<file path="src/rtl/instr_encoder_loader.sv">
// Encodes MIPS-style instruction requests into 32-bit words and streams them
// into an instruction memory, one word per two cycles, until DEPTH words are loaded.
module instr_encoder_loader #(
    parameter int DEPTH = 256,
    parameter int AW    = 8
) (
    input  logic          clk,
    input  logic          rst,
    input  logic          clear,
    input  logic          in_valid,
    output logic          in_ready,
    input  logic [3:0]    op_sel,
    input  logic [4:0]    rs,
    input  logic [4:0]    rt,
    input  logic [4:0]    rd,
    input  logic [15:0]   imm,
    input  logic [25:0]   target,
    output logic          mem_we,
    output logic [31:0]   mem_addr,
    output logic [31:0]   mem_wdata,
    output logic [AW:0]   count,
    output logic          full,
    output logic          err
);

    typedef enum logic [1:0] {IDLE, WRITE, FULL} state_t;

    localparam logic [AW:0] LAST_CNT = (AW+1)'(DEPTH - 1);
    localparam logic [AW:0] FULL_CNT = (AW+1)'(DEPTH);

    state_t        state, state_nxt;
    logic [AW-1:0] idx;
    logic [31:0]   enc;
    logic          legal;
    logic          hs;

    assign in_ready = (state == IDLE) && !clear && !rst;
    assign hs       = in_valid && in_ready;
    // A write cycle in flight is dropped the moment rst is seen.
    assign mem_we   = (state == WRITE) && !rst;
    assign full     = (count == FULL_CNT);

    always_comb begin
        legal = 1'b1;
        enc   = '0;
        case (op_sel)
            4'd0:    enc = {6'd0, rs, rt, rd, 5'd0, 6'd32};
            4'd1:    enc = {6'd0, rs, rt, rd, 5'd0, 6'd34};
            4'd2:    enc = {6'd0, rs, rt, rd, 5'd0, 6'd42};
            4'd3:    enc = {6'd0, rs, 15'd0, 6'd8};
            4'd4:    enc = {6'd8,  rs, rt, imm};
            4'd5:    enc = {6'd10, rs, rt, imm};
            4'd6:    enc = {6'd35, rs, rt, imm};
            4'd7:    enc = {6'd43, rs, rt, imm};
            4'd8:    enc = {6'd2, target};
            4'd9:    enc = {6'd3, target};
            4'd10:   enc = {6'd4, rs, rt, imm};
            4'd11:   enc = {6'd5, rs, rt, imm};
            default: legal = 1'b0;
        endcase
    end

    always_ff @(posedge clk) begin
        if (rst) state <= IDLE;
        else     state <= state_nxt;
    end

    always_comb begin
        state_nxt = state;
        case (state)
            IDLE:    if (hs && legal) state_nxt = WRITE;
            WRITE:   state_nxt = (count == LAST_CNT) ? FULL : IDLE;
            FULL:    state_nxt = FULL;
            default: state_nxt = IDLE;
        endcase
        if (clear) state_nxt = IDLE;
    end

    always_ff @(posedge clk) begin
        if (rst) begin
            idx       <= '0;
            count     <= '0;
            err       <= 1'b0;
            mem_addr  <= '0;
            mem_wdata <= '0;
        end else begin
            if (hs) begin
                if (legal) begin
                    mem_addr  <= {{(30-AW){1'b0}}, idx, 2'b00};
                    mem_wdata <= enc;
                end else begin
                    err <= 1'b1;
                end
            end
            if (state == WRITE) begin
                idx   <= idx + 1'b1;
                count <= count + 1'b1;
            end
            // hs is already masked by clear, so only the counters need overriding.
            if (clear) begin
                idx   <= '0;
                count <= '0;
                err   <= 1'b0;
            end
        end
    end

endmodule

</file>
<file path="config.mk">
export PLATFORM = ihp-sg13g2
export DESIGN_NAME = instr_encoder_loader
export DESIGN_NICKNAME = d
export VERILOG_FILES = /design/src/rtl/instr_encoder_loader.sv
export SDC_FILE = /design/constraint.sdc
export NUM_CORES = 1
export LEC_CHECK = 0
export ABC_AREA = 1
export ABC_CLOCK_PERIOD_IN_PS = 1320
export BUFFER_PORTS_ARGS = -buffer_cell sg13g2_buf_2
export CORE_MARGIN = 22
export CORE_UTILIZATION = 40
export CTS_BUF_LIST = sg13g2_buf_4
export CTS_CLUSTER_DIAMETER = 120
export DETAILED_ROUTE_END_ITERATION = 12
export GPL_TIMING_DRIVEN = 0
export PLACE_DENSITY = 0.7
export RECOVER_POWER = 50
export SYNTH_ARGS = -nofsm -noshare
export SYNTH_HDL_FRONTEND = slang
export SYNTH_SLANG_ARGS = --single-unit
</file>
<file path="constraint.sdc">
create_clock -name clk -period 1.32 [get_ports clk]
set_clock_uncertainty 0.15 [all_clocks]
set_input_delay 0.198 -clock clk [delete_from_list [all_inputs] [get_ports clk]]
set_output_delay 0.198 -clock clk [all_outputs]
set_load 0.02 [all_outputs]
</file>
# Yosys cells after proc, flatten, opt, wreduce, memory -nomap -nowiden
# Index checks and enable logic that the tools add are counted.
# totals
reg_bits	60
# classes
addsub	2
n_eq_ne	16
n_mux	5
bitwise_logic	1
n_reduce_logical	13
# ops
op	n
$pmux 32 s12	1
$eq 4x3->1 const B	4
$eq 4x4->1 const B	4
$reduce_or 12->1	1
$add 9x1->9 const B	1
$eq 9x8->1 const B	1
$eq 9x9->1 const B	1
$add 8x1->8 const B	1
$eq 4x2->1 const B	2
$pmux 2 s3	1
$logic_and 1x1->1	5
$eq 4x1->1 const B	1
$logic_not 4->1	1
$mux 2	2
$reduce_and 2->1	2
$eq 2x1->1 const B	1
$eq 2x2->1 const B	1
$logic_not 1->1	2
$logic_not 2->1	1
$ne 2x1->1 const B	1
$reduce_or 2->1	1
$mux 1	1
$not 1->1	1

# Depth between registers and ports, before layout
# Gate-level depths: netlist (run 1).
# logic_depth
word_depth	7
ltp_mapped	9
mapped_depth_nobuf	8

# Least setup slack after synthesis (run 1)
# No wires, ideal clock.
# synth_path
kind	input to register
from	in rst
to	reg mem_wdata[16]
arrival_ps	886
required_ps	1047
slack_ps	160
cell_stages	9
path_buffers	2
path_cell_list	nor2_2 > and2_1 > nand2_2 > nor2_2 > buf_8 > inv_8 > buf_8 > a21oi_2 > a21oi_1
# synth_via
elab_chain_cells	4
# synth_rtl
element	line	source
from (decl)	8	input logic rst,
$logic_not 1->1	37	assign in_ready = (state == IDLE) && !clear && !rst;
$logic_and 1x1->1	37	
via in_ready	11	output logic in_ready,
$logic_and 1x1->1	38	assign hs = in_valid && in_ready;
$reduce_and 2->1 (no source line)	-	
to (signal assigned)	90	mem_wdata <= enc;
to (decl)	20	output logic [31:0] mem_wdata,
# The timed path passes the listed nets, and every way through them passes these cells.
# A chain may end at the register's enable or synchronous reset.

# Worst setup path in the final report (run 1)
# layout_path
from	reg count[4]
to	out full
# layout_via
elab_chain_cells	1
# layout_rtl
element	line	source
from (decl)	21	output logic [AW:0] count,
from (signal assigned)	97	count <= count + 1'b1;
$eq 9x9->1	41	assign full = (count == FULL_CNT);
to (decl)	22	output logic full,
# No other way between the ends.

==> impl_metrics.yaml, run 1 <==
outcome:
  status: "finished with violations"
  violations: "fanout limit"
critical_path:
  rrSetupSlack_ps: 60
  crit_fanout: 4
  ff2ff_path_depth: 9
  start_kind: "flip-flop"
  r2r_end: "mem_wdata[19]$_SDFFE_PP0P_"
  timing.rr.start: "state[1]$_SDFFE_PP0P_"
  cp.arrival_ps: 950
  worstPathRequired_ps: 970
  crit_type: "flip-flop to output pin"
  end_kind: "output pin"
floorplan:
  dieArea_mm2: 0.0258
  die_h_um: 160
  die_x_um: 160
  taps: 0
  row_count: 30
  ioPinCount: 142
  coreArea_mm2: 0.0132
  start_util_pct: 41.2
power_and_ir_drop:
  power_frac_comb_pct: 11.9
  p_seq_share_pct: 64.5
  power_frac_clock_pct: 23.5
  ir_drop_uv: 7690
  p_sw_share_pct: 18.1
  p_switching_uw: 700
  power_leakage_nw: 353
  internal_power_mw: 3.17
  power_density_mw_per_mm2: 468
timing:
  tightest_slew_ps: 277
  maxSlewViolCount: 0
  period_minus_slack_ps: 1300
  clock.fmax_mhz: 770
  hold_ws_ps: 21.8
  drv_fanout: 1
  period_share_pct: 98.4
  setup_slack_ps: 21.5
  setup_viol: 0
  finalHoldViolations: 0
  rsz0062_at_grt: "true"
  max_slew_margin_pct: 89.0
route:
  firstDrtPassIters: 4
  drc: 0
  dr_wl_metal4_um: 794
  final_antenna_net_count: 0
  wl_metal2_mm: 8.25
  drt-initial-drc-count: 184
  vias: 3251
  wl_metal3_mm: 6.59
  drt_wl_total_mm: 15.6
  vias_per_cell: 5.10
  wl_per_cell_um: 24.5
placement:
  place.gp.congestion: 0.584
  place_worst_setup_slack_ps: -266
  dpl.hpwl_mm: 11.9
  io_buffer_count: 116
  place_area_mm2: 0.00719
final_layout:
  fin_util_pct: 62.8
  fill_cells: 721
  syn_to_final_growth_pct: 52.4
  antenna_cells: 0
  drive_above_1_share_pct: 22.9
  stdcell_area_mm2: 0.00828
  nets: 700
global_route:
  grt_antenna_before_repair: 0
  grt_pass1_vias: 3360
  overflow: 0
  grt_max_degree: 17
  grt_pass1_wl_mm: 23.3
  track_usage_pct: 8.25
worst_hold_path:
  holdPathStages: 3
  hold_end: "mem_wdata[8]$_SDFFE_PP0P_"
  min_from: "target[8]"
  min_path_type: "input pin to flip-flop"
clock_network:
  path_clk_slew_ps: 40
  cts_buffer_depth: 2
  cts_buffers: 17
  cts-root-buf: "buf_4"
  insertion_delay_ps: 280
  cts_sinks: 59
  h-tree-depth: 4
  cts_tree: "done"
logic_synthesis:
  yosysSeqAreaShare_pct: 53.2
  netlist_area_mm2: 0.00543
  synth-warning-count: 1
  synth.distinct_cells: 23
  synthCells: 351
  avgSynthCellArea_um2: 15.5
  ys_ff_latch: 59
job:
  drv_cap: 0
cell families after synthesis:
kind of cell    after synthesis  synth area share [%]
compound gates              119                  20.8
simple gates                 94                  14.2
buf+inv                      77                  11.5
flops                        59                  53.2
other cells                   2                 0.267
final cells by class:
cell class                 instances  area [µm²]  share of cell area [%]
buffer                            41         405                    4.89
clock inverter                     5        27.2                   0.329
multi-input combinational        213        1960                    23.7
tie                               84         610                    7.37
sequential                        59        2900                    35.1
timing repair buffer             183        1900                    23.0
inverter                          36         221                    2.67
clock buffer                      17         247                    2.98
flip-flops by register name, summed over array words and instances, names as in the netlist:
signal / cells
state: 2
count: 9
mem_wdata: 31
mem_addr: 8
err: 1
idx: 8
metal layers:
| layer | part of all wire, % | GRT usage, % | vias to the layer above |
|---|---|---|---|
| Metal2 | 53 | 21.0 | 1454 |
| Metal1 | - | - | 1699 |
| Metal5 | 0 | 0 | - |
| Metal3 | 42 | 12.7 | 98 |
| Metal4 | 5.1 | 0.282 | 0 |
cell usage after synthesis:
library cell	count	area, µm²
buf_1	30	218
nand2_1	20	145
dfrbpq_1	59	2890
tielo	1	7.26
a21oi_2	3	43.5
nand3_1	4	36.3
buf_2	5	45.4
nor4_1	3	32.7
buf_8	6	142
inv_8	1	18.1
inv_1	30	163
a21oi_1	48	435
nor2_1	38	276
tiehi	1	7.26
inv_2	5	36.3
o21ai_1	48	435
a22oi_1	20	217
nor3_1	19	172
nor2b_1	3	27.2
and2_1	1	9.07
nor2_2	4	43.5
nand2_2	1	10.9
nor3_2	1	16.3
worst max-delay path, cell delays in order (launching register included):
cell	delay (ps)
dfrbpq_2	200
nor2_2	60
nand3_1	130
nor4_2	150
buf_2	140
placed cells by master (no fill, tap or decap):
cell	count
nand2_1	17
inv_2	7
buf_2	82
dfrbpq_2	7
a21oi_2	4
nor3_2	3
inv_8	1
tielo	25
inv_1	33
buf_8	9
nor4_2	1
nand3_1	4
tiehi	59
dlygate4sd3_1	41
nor2_2	8
nor4_1	2
o21ai_1	48
nand2_2	4
a22oi_1	20
and2_2	1
nor2b_1	3
nor2_1	34
buf_4	19
buf_1	90
a21oi_1	47
dfrbpq_1	52
nor3_1	17
how the worst max path moves through the flow:
stage                                 endpoint                  start  cells past startpoint
CTS                                       full  count[7]$_SDFFE_PP0P_                      4
finish                                    full  count[4]$_SDFFE_PP0P_                      4
floorplan           mem_wdata[16]$_SDFFE_PP0P_                    rst                      9
global placement    mem_wdata[21]$_SDFFE_PP0P_                    rst                      8
detailed placement  mem_wdata[16]$_SDFFE_PP0P_                    rst                     10
global route                              full  count[5]$_SDFFE_PP0P_                      4
metrics by stage:
step / setup TNS [ps] / power (mW) / std cells
finish: 0 / 3.87 / 638
CTS: 0 / 3.88 / 628
global placement: -566 / 2.88 / 549
global route: -97.5 / 4.02 / 638
floorplan: 0 / 2.73 / 433
detailed placement: -8040 / 2.89 / 565
what timing repair did:
action | 4_1_cts | 5_1_grt
endpoints found under the hold margin | 28 | 0
hold buffers | 41 | 0
pin swaps | 1 | 8
setup buffers | 0 | 10
setup endpoints to repair | 34 | 41
resized for setup | 13 | 24
power groups by stage:
stage	clock [mW]	combinational, mW	sequential, mW
5_1_grt	1.02	0.505	2.50
4_1_cts	0.936	0.449	2.50
2_1_floorplan	0	0.182	2.55
6_report	0.910	0.463	2.50
3_3_place_gp	0	0.354	2.52
3_5_place_dp	0	0.369	2.53
Power figures use the tool's default switching activity.
==> inputs of run 2 (changes only) <==
==> constraint.sdc (replaced) <==
create_clock -name clk -period 1.32 [get_ports clk]
set_clock_uncertainty 0.15 [all_clocks]
set_input_delay 0.264 -clock clk [delete_from_list [all_inputs] [get_ports clk]]
set_output_delay 0.264 -clock clk [all_outputs]
set_load 0.02 [all_outputs]
==> run 2 against run 1 <==
The run ends with fanout limit, setup timing unresolved. Sequential share of layout area up 2.6 points. Flip-flop and latch count unchanged. Die area is the same. Critical path depth unchanged. Critical path type unchanged. Critical endpoint unchanged.
==> impl_metrics.yaml, run 2 (same netlist as run 1, synthesis figures left out) <==
clock_network:
  cts-root-buf: "buf_4"
  cts_buffer_depth: 2
  cts_tree: "done"
  cts_buffers: 17
  path_clk_slew_ps: 50
  h-tree-depth: 4
  cts_sinks: 59
  insertion_delay_ps: 280
placement:
  io_buffer_count: 116
  place.gp.congestion: 0.584
  dpl.hpwl_mm: 11.9
route:
  drt_wl_total_mm: 14.6
  drt-initial-drc-count: 152
  vias_per_cell: 5.04
  firstDrtPassIters: 4
  vias: 3049
  drc: 0
  wl_per_cell_um: 24.1
  final_antenna_net_count: 0
floorplan:
  row_count: 30
  die_x_um: 160
  start_util_pct: 41.2
  ioPinCount: 142
  coreArea_mm2: 0.0132
  dieArea_mm2: 0.0258
  die_h_um: 160
  taps: 0
critical_path:
  worstPathRequired_ps: 910
  cp.arrival_ps: 940
  crit_fanout: 3
  start_kind: "flip-flop"
  end_kind: "output pin"
  crit_type: "flip-flop to output pin"
final_layout:
  drive_above_1_share_pct: 26.8
  largest_register_ffs: 31
  max_flop_register: "mem_wdata"
  fin_util_pct: 58.6
  fill_cells: 778
  reg_top3: "mem_wdata x31, count x9"
  antenna_cells: 0
  multi_input_comb_area_mm2: 0.00195
  layout_common_cells: "buf_2 (99), buf_1 (78), tiehi (59), dfrbpq_1 (51)"
  nets: 667
  seq_area_mm2: 0.00290
  final_common_cell: "buf_2"
  syn_to_final_growth_pct: 42.1
power_and_ir_drop:
  power.total_mw: 3.81
  power_leakage_nw: 372
  ir_drop_uv: 5850
  power_density_mw_per_mm2: 494
job:
  drv_cap: 0
timing:
  max_slew_margin_pct: 88.6
  rsz0062_at_grt: "true"
  clock.fmax_mhz: 737
  period_minus_slack_ps: 1360
  setup_slack_ps: -37.6
  maxSlewViolCount: 0
  finalHoldViolations: 0
  tightest_slew_ps: 285
  hold_ws_ps: 14.4
  setup_viol: 1
  period_share_pct: 103
  drv_fanout: 1
global_route:
  overflow: 0
  grt_pass1_wl_mm: 21.5
  grt_pass1_vias: 3114
  grt_max_degree: 17
  grt_antenna_before_repair: 0
  track_usage_pct: 7.64
worst_hold_path:
  min_path_type: "input pin to flip-flop"
outcome:
  violations: "fanout limit, setup timing"
  status: "finished with violations"
[run 2: cell types whose count changed in the layout (fill, tap and decap cells not counted), sizes merged]
| cell | previous run | this run |
|---|---|---|
| buf | 200 | 205 |
| dlygate4sd3 | 41 | 3 |
[run 2: critical path: stages, from the launching register on]
cell	delay [ps]
dfrbpq_2	200
inv_4	30
nand3_1	120
nor4_2	160
buf_2	140
[run 2: stage by stage]
stage	setup TNS [ps]	instances	setup slack, ps	area (µm²)
global placement	-3150	549	-93.7	7080
floorplan	0	433	94.4	6020
CTS	0	589	0.0360	7530
finish	-37.6	605	-37.6	7710
global route	-501	605	-126	7710
detailed placement	-11050	565	-332	7190
[run 2: worst paths after layout]
path	startpoint	to	slack (ps)	cells after the start
setup / recovery	count[7]$_SDFFE_PP0P_	full	-40	4
hold / removal	rt[0]	mem_wdata[16]$_SDFFE_PP0P_	10	3
setup reg to reg	state[0]$_SDFFE_PP0P_	idx[7]$_SDFFE_PP0P_	30	8
hold reg to reg	err$_SDFFE_PP0P_	err$_SDFFE_PP0P_	130	2
[run 2: layout make-up]
class | count | area share [%]
Buffer | 41 | 5.24
Clock buffer | 17 | 3.20
Clock inverter | 5 | 0.353
Inverter | 36 | 3.01
Multi-Input combinational cell | 213 | 25.3
Sequential cell | 59 | 37.7
Tie cell | 84 | 7.90
Timing Repair Buffer | 150 | 17.4
[run 2: where the power goes]
part | switching (mW) | internal (mW) | total [mW]
Combinational | 0.234 | 0.154 | 0.388
Sequential | 0.0168 | 2.48 | 2.50
Clock | 0.446 | 0.478 | 0.925
[run 2: what timing repair did]
action                                 in CTS  in global routing
resized for setup                          20                 22
endpoints found under the hold margin       0                  5
pin swaps                                   3                 12
hold buffers                                0                  3
setup endpoints to repair                  35                 41
setup buffers                               2                 13
[run 2: layer usage]
layer   routed length, µm  vias up  part of all wire [%]  GRT usage, %
Metal5                  0        -                     0             0
Metal4                501        0                   3.4             0
Metal3               6430       73                    44          12.1
Metal2               7640     1348                    52          19.3
Metal1                  -     1628                     -             -
==> inputs of run 3 (changes only) <==
==> constraint.sdc (replaced) <==
create_clock -name clk -period 1.32 [get_ports clk]
set_clock_uncertainty 0.15 [all_clocks]
set_input_delay 0.132 -clock clk [delete_from_list [all_inputs] [get_ports clk]]
set_output_delay 0.132 -clock clk [all_outputs]
set_load 0.02 [all_outputs]
==> run 3 against run 2 <==
Highest routed layer unchanged. Sequential share of layout area is 4.1 points lower. Largest power group unchanged. Non-clock buffer count is 52 higher. Sequential power is essentially flat. Critical endpoint is now mem_wdata[13]$_SDFFE_PP0P_. The run still ends with fanout limit, setup timing unresolved.
==> impl_metrics.yaml, run 3 (same netlist as run 1, synthesis figures left out) <==
timing:
  setup_viol: 1
  drv_fanout: 1
  period_minus_slack_ps: 1360
  finalHoldViolations: 0
  maxSlewViolCount: 0
  tightest_slew_ps: 272
  clock.fmax_mhz: 734
  max_slew_margin_pct: 89.1
  setup_slack_ps: -42.3
  period_share_pct: 103
  rsz0062_at_grt: "true"
global_route:
  use_metal2_pct: 22.0
  grt_pass1_vias: 3439
  track_usage_pct: 8.53
  grt_util_metal4_pct: 0.406
  metal3_usage_pct: 12.9
  grt_max_degree: 17
  grt_busiest_layer: "Metal2"
  grt_antenna_before_repair: 0
  overflow: 0
  grt_pass1_wl_mm: 24.2
route:
  final_antenna_net_count: 0
  vias: 3422
  firstDrtPassIters: 4
  drc: 0
  drt_wl_total_mm: 16.5
  vias_per_cell: 5.21
  wl_per_cell_um: 25.2
  drt-initial-drc-count: 199
critical_path:
  slowest_stage: "dlygate4sd3_1"
  timing.rr.start: "state[1]$_SDFFE_PP0P_"
  setup.worst_path.start: "op_sel[0]"
  crit_chain: "dlygate4sd3_1, buf_2, inv_1, o21ai_1, inv_1, buf_2, buf_8, a22oi_1, o21ai_1, nor2_1, nor2_1"
  cp_slowest_stage_delay_ps: 360
  crit_type: "input pin to flip-flop"
  r2r_end: "mem_wdata[19]$_SDFFE_PP0P_"
  crit_buf_inv: 6
  rrSetupSlack_ps: 0
  start_kind: "input pin"
  worstPathRequired_ps: 1330
  end_kind: "flip-flop"
  ff2ff_path_depth: 9
  crit_cells: 11
  crit_fanout: 8
  cp.arrival_ps: 1380
  endpoint: "mem_wdata[13]$_SDFFE_PP0P_"
  cp_top_family: "buffers and inverters"
clock_network:
  cts_tree: "done"
  path_clk_slew_ps: 40
  h-tree-depth: 4
  cts-root-buf: "buf_4"
  insertion_delay_ps: 280
  cts_buffers: 17
  cts_sinks: 59
  cts_buffer_depth: 2
worst_hold_path:
  min_path_type: "input pin to flip-flop"
final_layout:
  drive_above_1_share_pct: 20.4
  seq_area_mm2: 0.00289
  layout_common_cells: "buf_1 (98), buf_2 (74), tiehi (59), dlygate4sd3_1 (59), dfrbpq_1 (57)"
  max_flop_register: "mem_wdata"
  multi_input_comb_area_mm2: 0.00196
  antenna_cells: 0
  reg_top3: "mem_wdata x31, count x9"
  nets: 719
  syn_to_final_growth_pct: 58.7
  final_common_cell: "buf_1"
  fill_cells: 693
  largest_register_ffs: 31
  stdcell_count: 657
  stdcell_area_mm2: 0.00862
placement:
  io_buffer_count: 116
  place_area_mm2: 0.00719
  place_worst_setup_slack_ps: -200
  place.gp.congestion: 0.584
  dpl.hpwl_mm: 11.9
  dp_cells: 565
floorplan:
  ioPinCount: 142
  die_x_um: 160
  taps: 0
  start_util_pct: 41.2
  dieArea_mm2: 0.0258
  coreArea_mm2: 0.0132
  row_count: 30
  die_h_um: 160
power_and_ir_drop:
  ir_drop_uv: 5200
  power_leakage_nw: 341
  power_density_mw_per_mm2: 457
outcome:
  status: "finished with violations"
  violations: "fanout limit, setup timing"
job:
  drv_cap: 0
run 3: worst min path at each step:
stage | from | end | slack [ps] | cells after the start
after floorplan | rst | mem_wdata[28]$_SDFFE_PP0P_ | 30 | 1
after global placement | err$_SDFFE_PP0P_ | err$_SDFFE_PP0P_ | 130 | 2
after detailed placement | err$_SDFFE_PP0P_ | err$_SDFFE_PP0P_ | 130 | 2
after CTS | target[15] | mem_wdata[15]$_SDFFE_PP0P_ | 3 | 5
after global routing | target[15] | mem_wdata[15]$_SDFFE_PP0P_ | 0.6 | 5
final | target[15] | mem_wdata[15]$_SDFFE_PP0P_ | 20 | 5
run 3: area by class of cell:
type,instances,share of cell area (%)
Buffer,41,4.95
Clock inverter,5,0.316
Inverter,36,2.57
Multi-Input combinational cell,213,22.8
Clock buffer,17,2.86
Timing Repair Buffer,202,25.9
Tie cell,84,7.08
Sequential cell,59,33.6
run 3: stage by stage:
| stage | utilization (%) | hold slack, ps | setup TNS (ps) | power [mW] |
|---|---|---|---|---|
| after floorplan | - | 34.7 | 0 | 2.73 |
| after global placement | 53.7 | 127 | 0 | 2.88 |
| after detailed placement | 54.6 | 126 | -5530 | 2.89 |
| after CTS | 64.4 | 2.84 | 0 | 3.92 |
| after global routing | 65.4 | 0.580 | -258 | 4.08 |
| final | 65.4 | 17.4 | -42.3 | 3.94 |
run 3: power breakdown:
part,internal [mW],total (mW),switching (mW)
sequential,2.48,2.50,0.0172
clock,0.478,0.927,0.448
combinational,0.249,0.513,0.264
total,3.21,3.94,0.730
run 3: per-layer routing:
metal | vias to the layer above | share of wire (%) | routed length [µm]
Metal5 | - | 0 | 0
Metal4 | 0 | 5.2 | 855
Metal3 | 131 | 41 | 6800
Metal2 | 1560 | 54 | 8890
Metal1 | 1731 | - | -
run 3: repair_timing:
action,4_1_cts,5_1_grt
pin swaps,0,10
hold buffers,60,0
setup buffers,0,11
resized for setup,12,24
endpoints found under the hold margin,34,0
endpoints found under the setup margin,33,38
run 3: worst register-to-register path, delay by kind of cell (launching register included):
kind | cells | stage delay (ps)
AO/OA/AOI/OAI | 2 | 190
buffers and inverters | 3 | 300
flip-flops | 1 | 200
AND/OR/NAND/NOR | 4 | 350
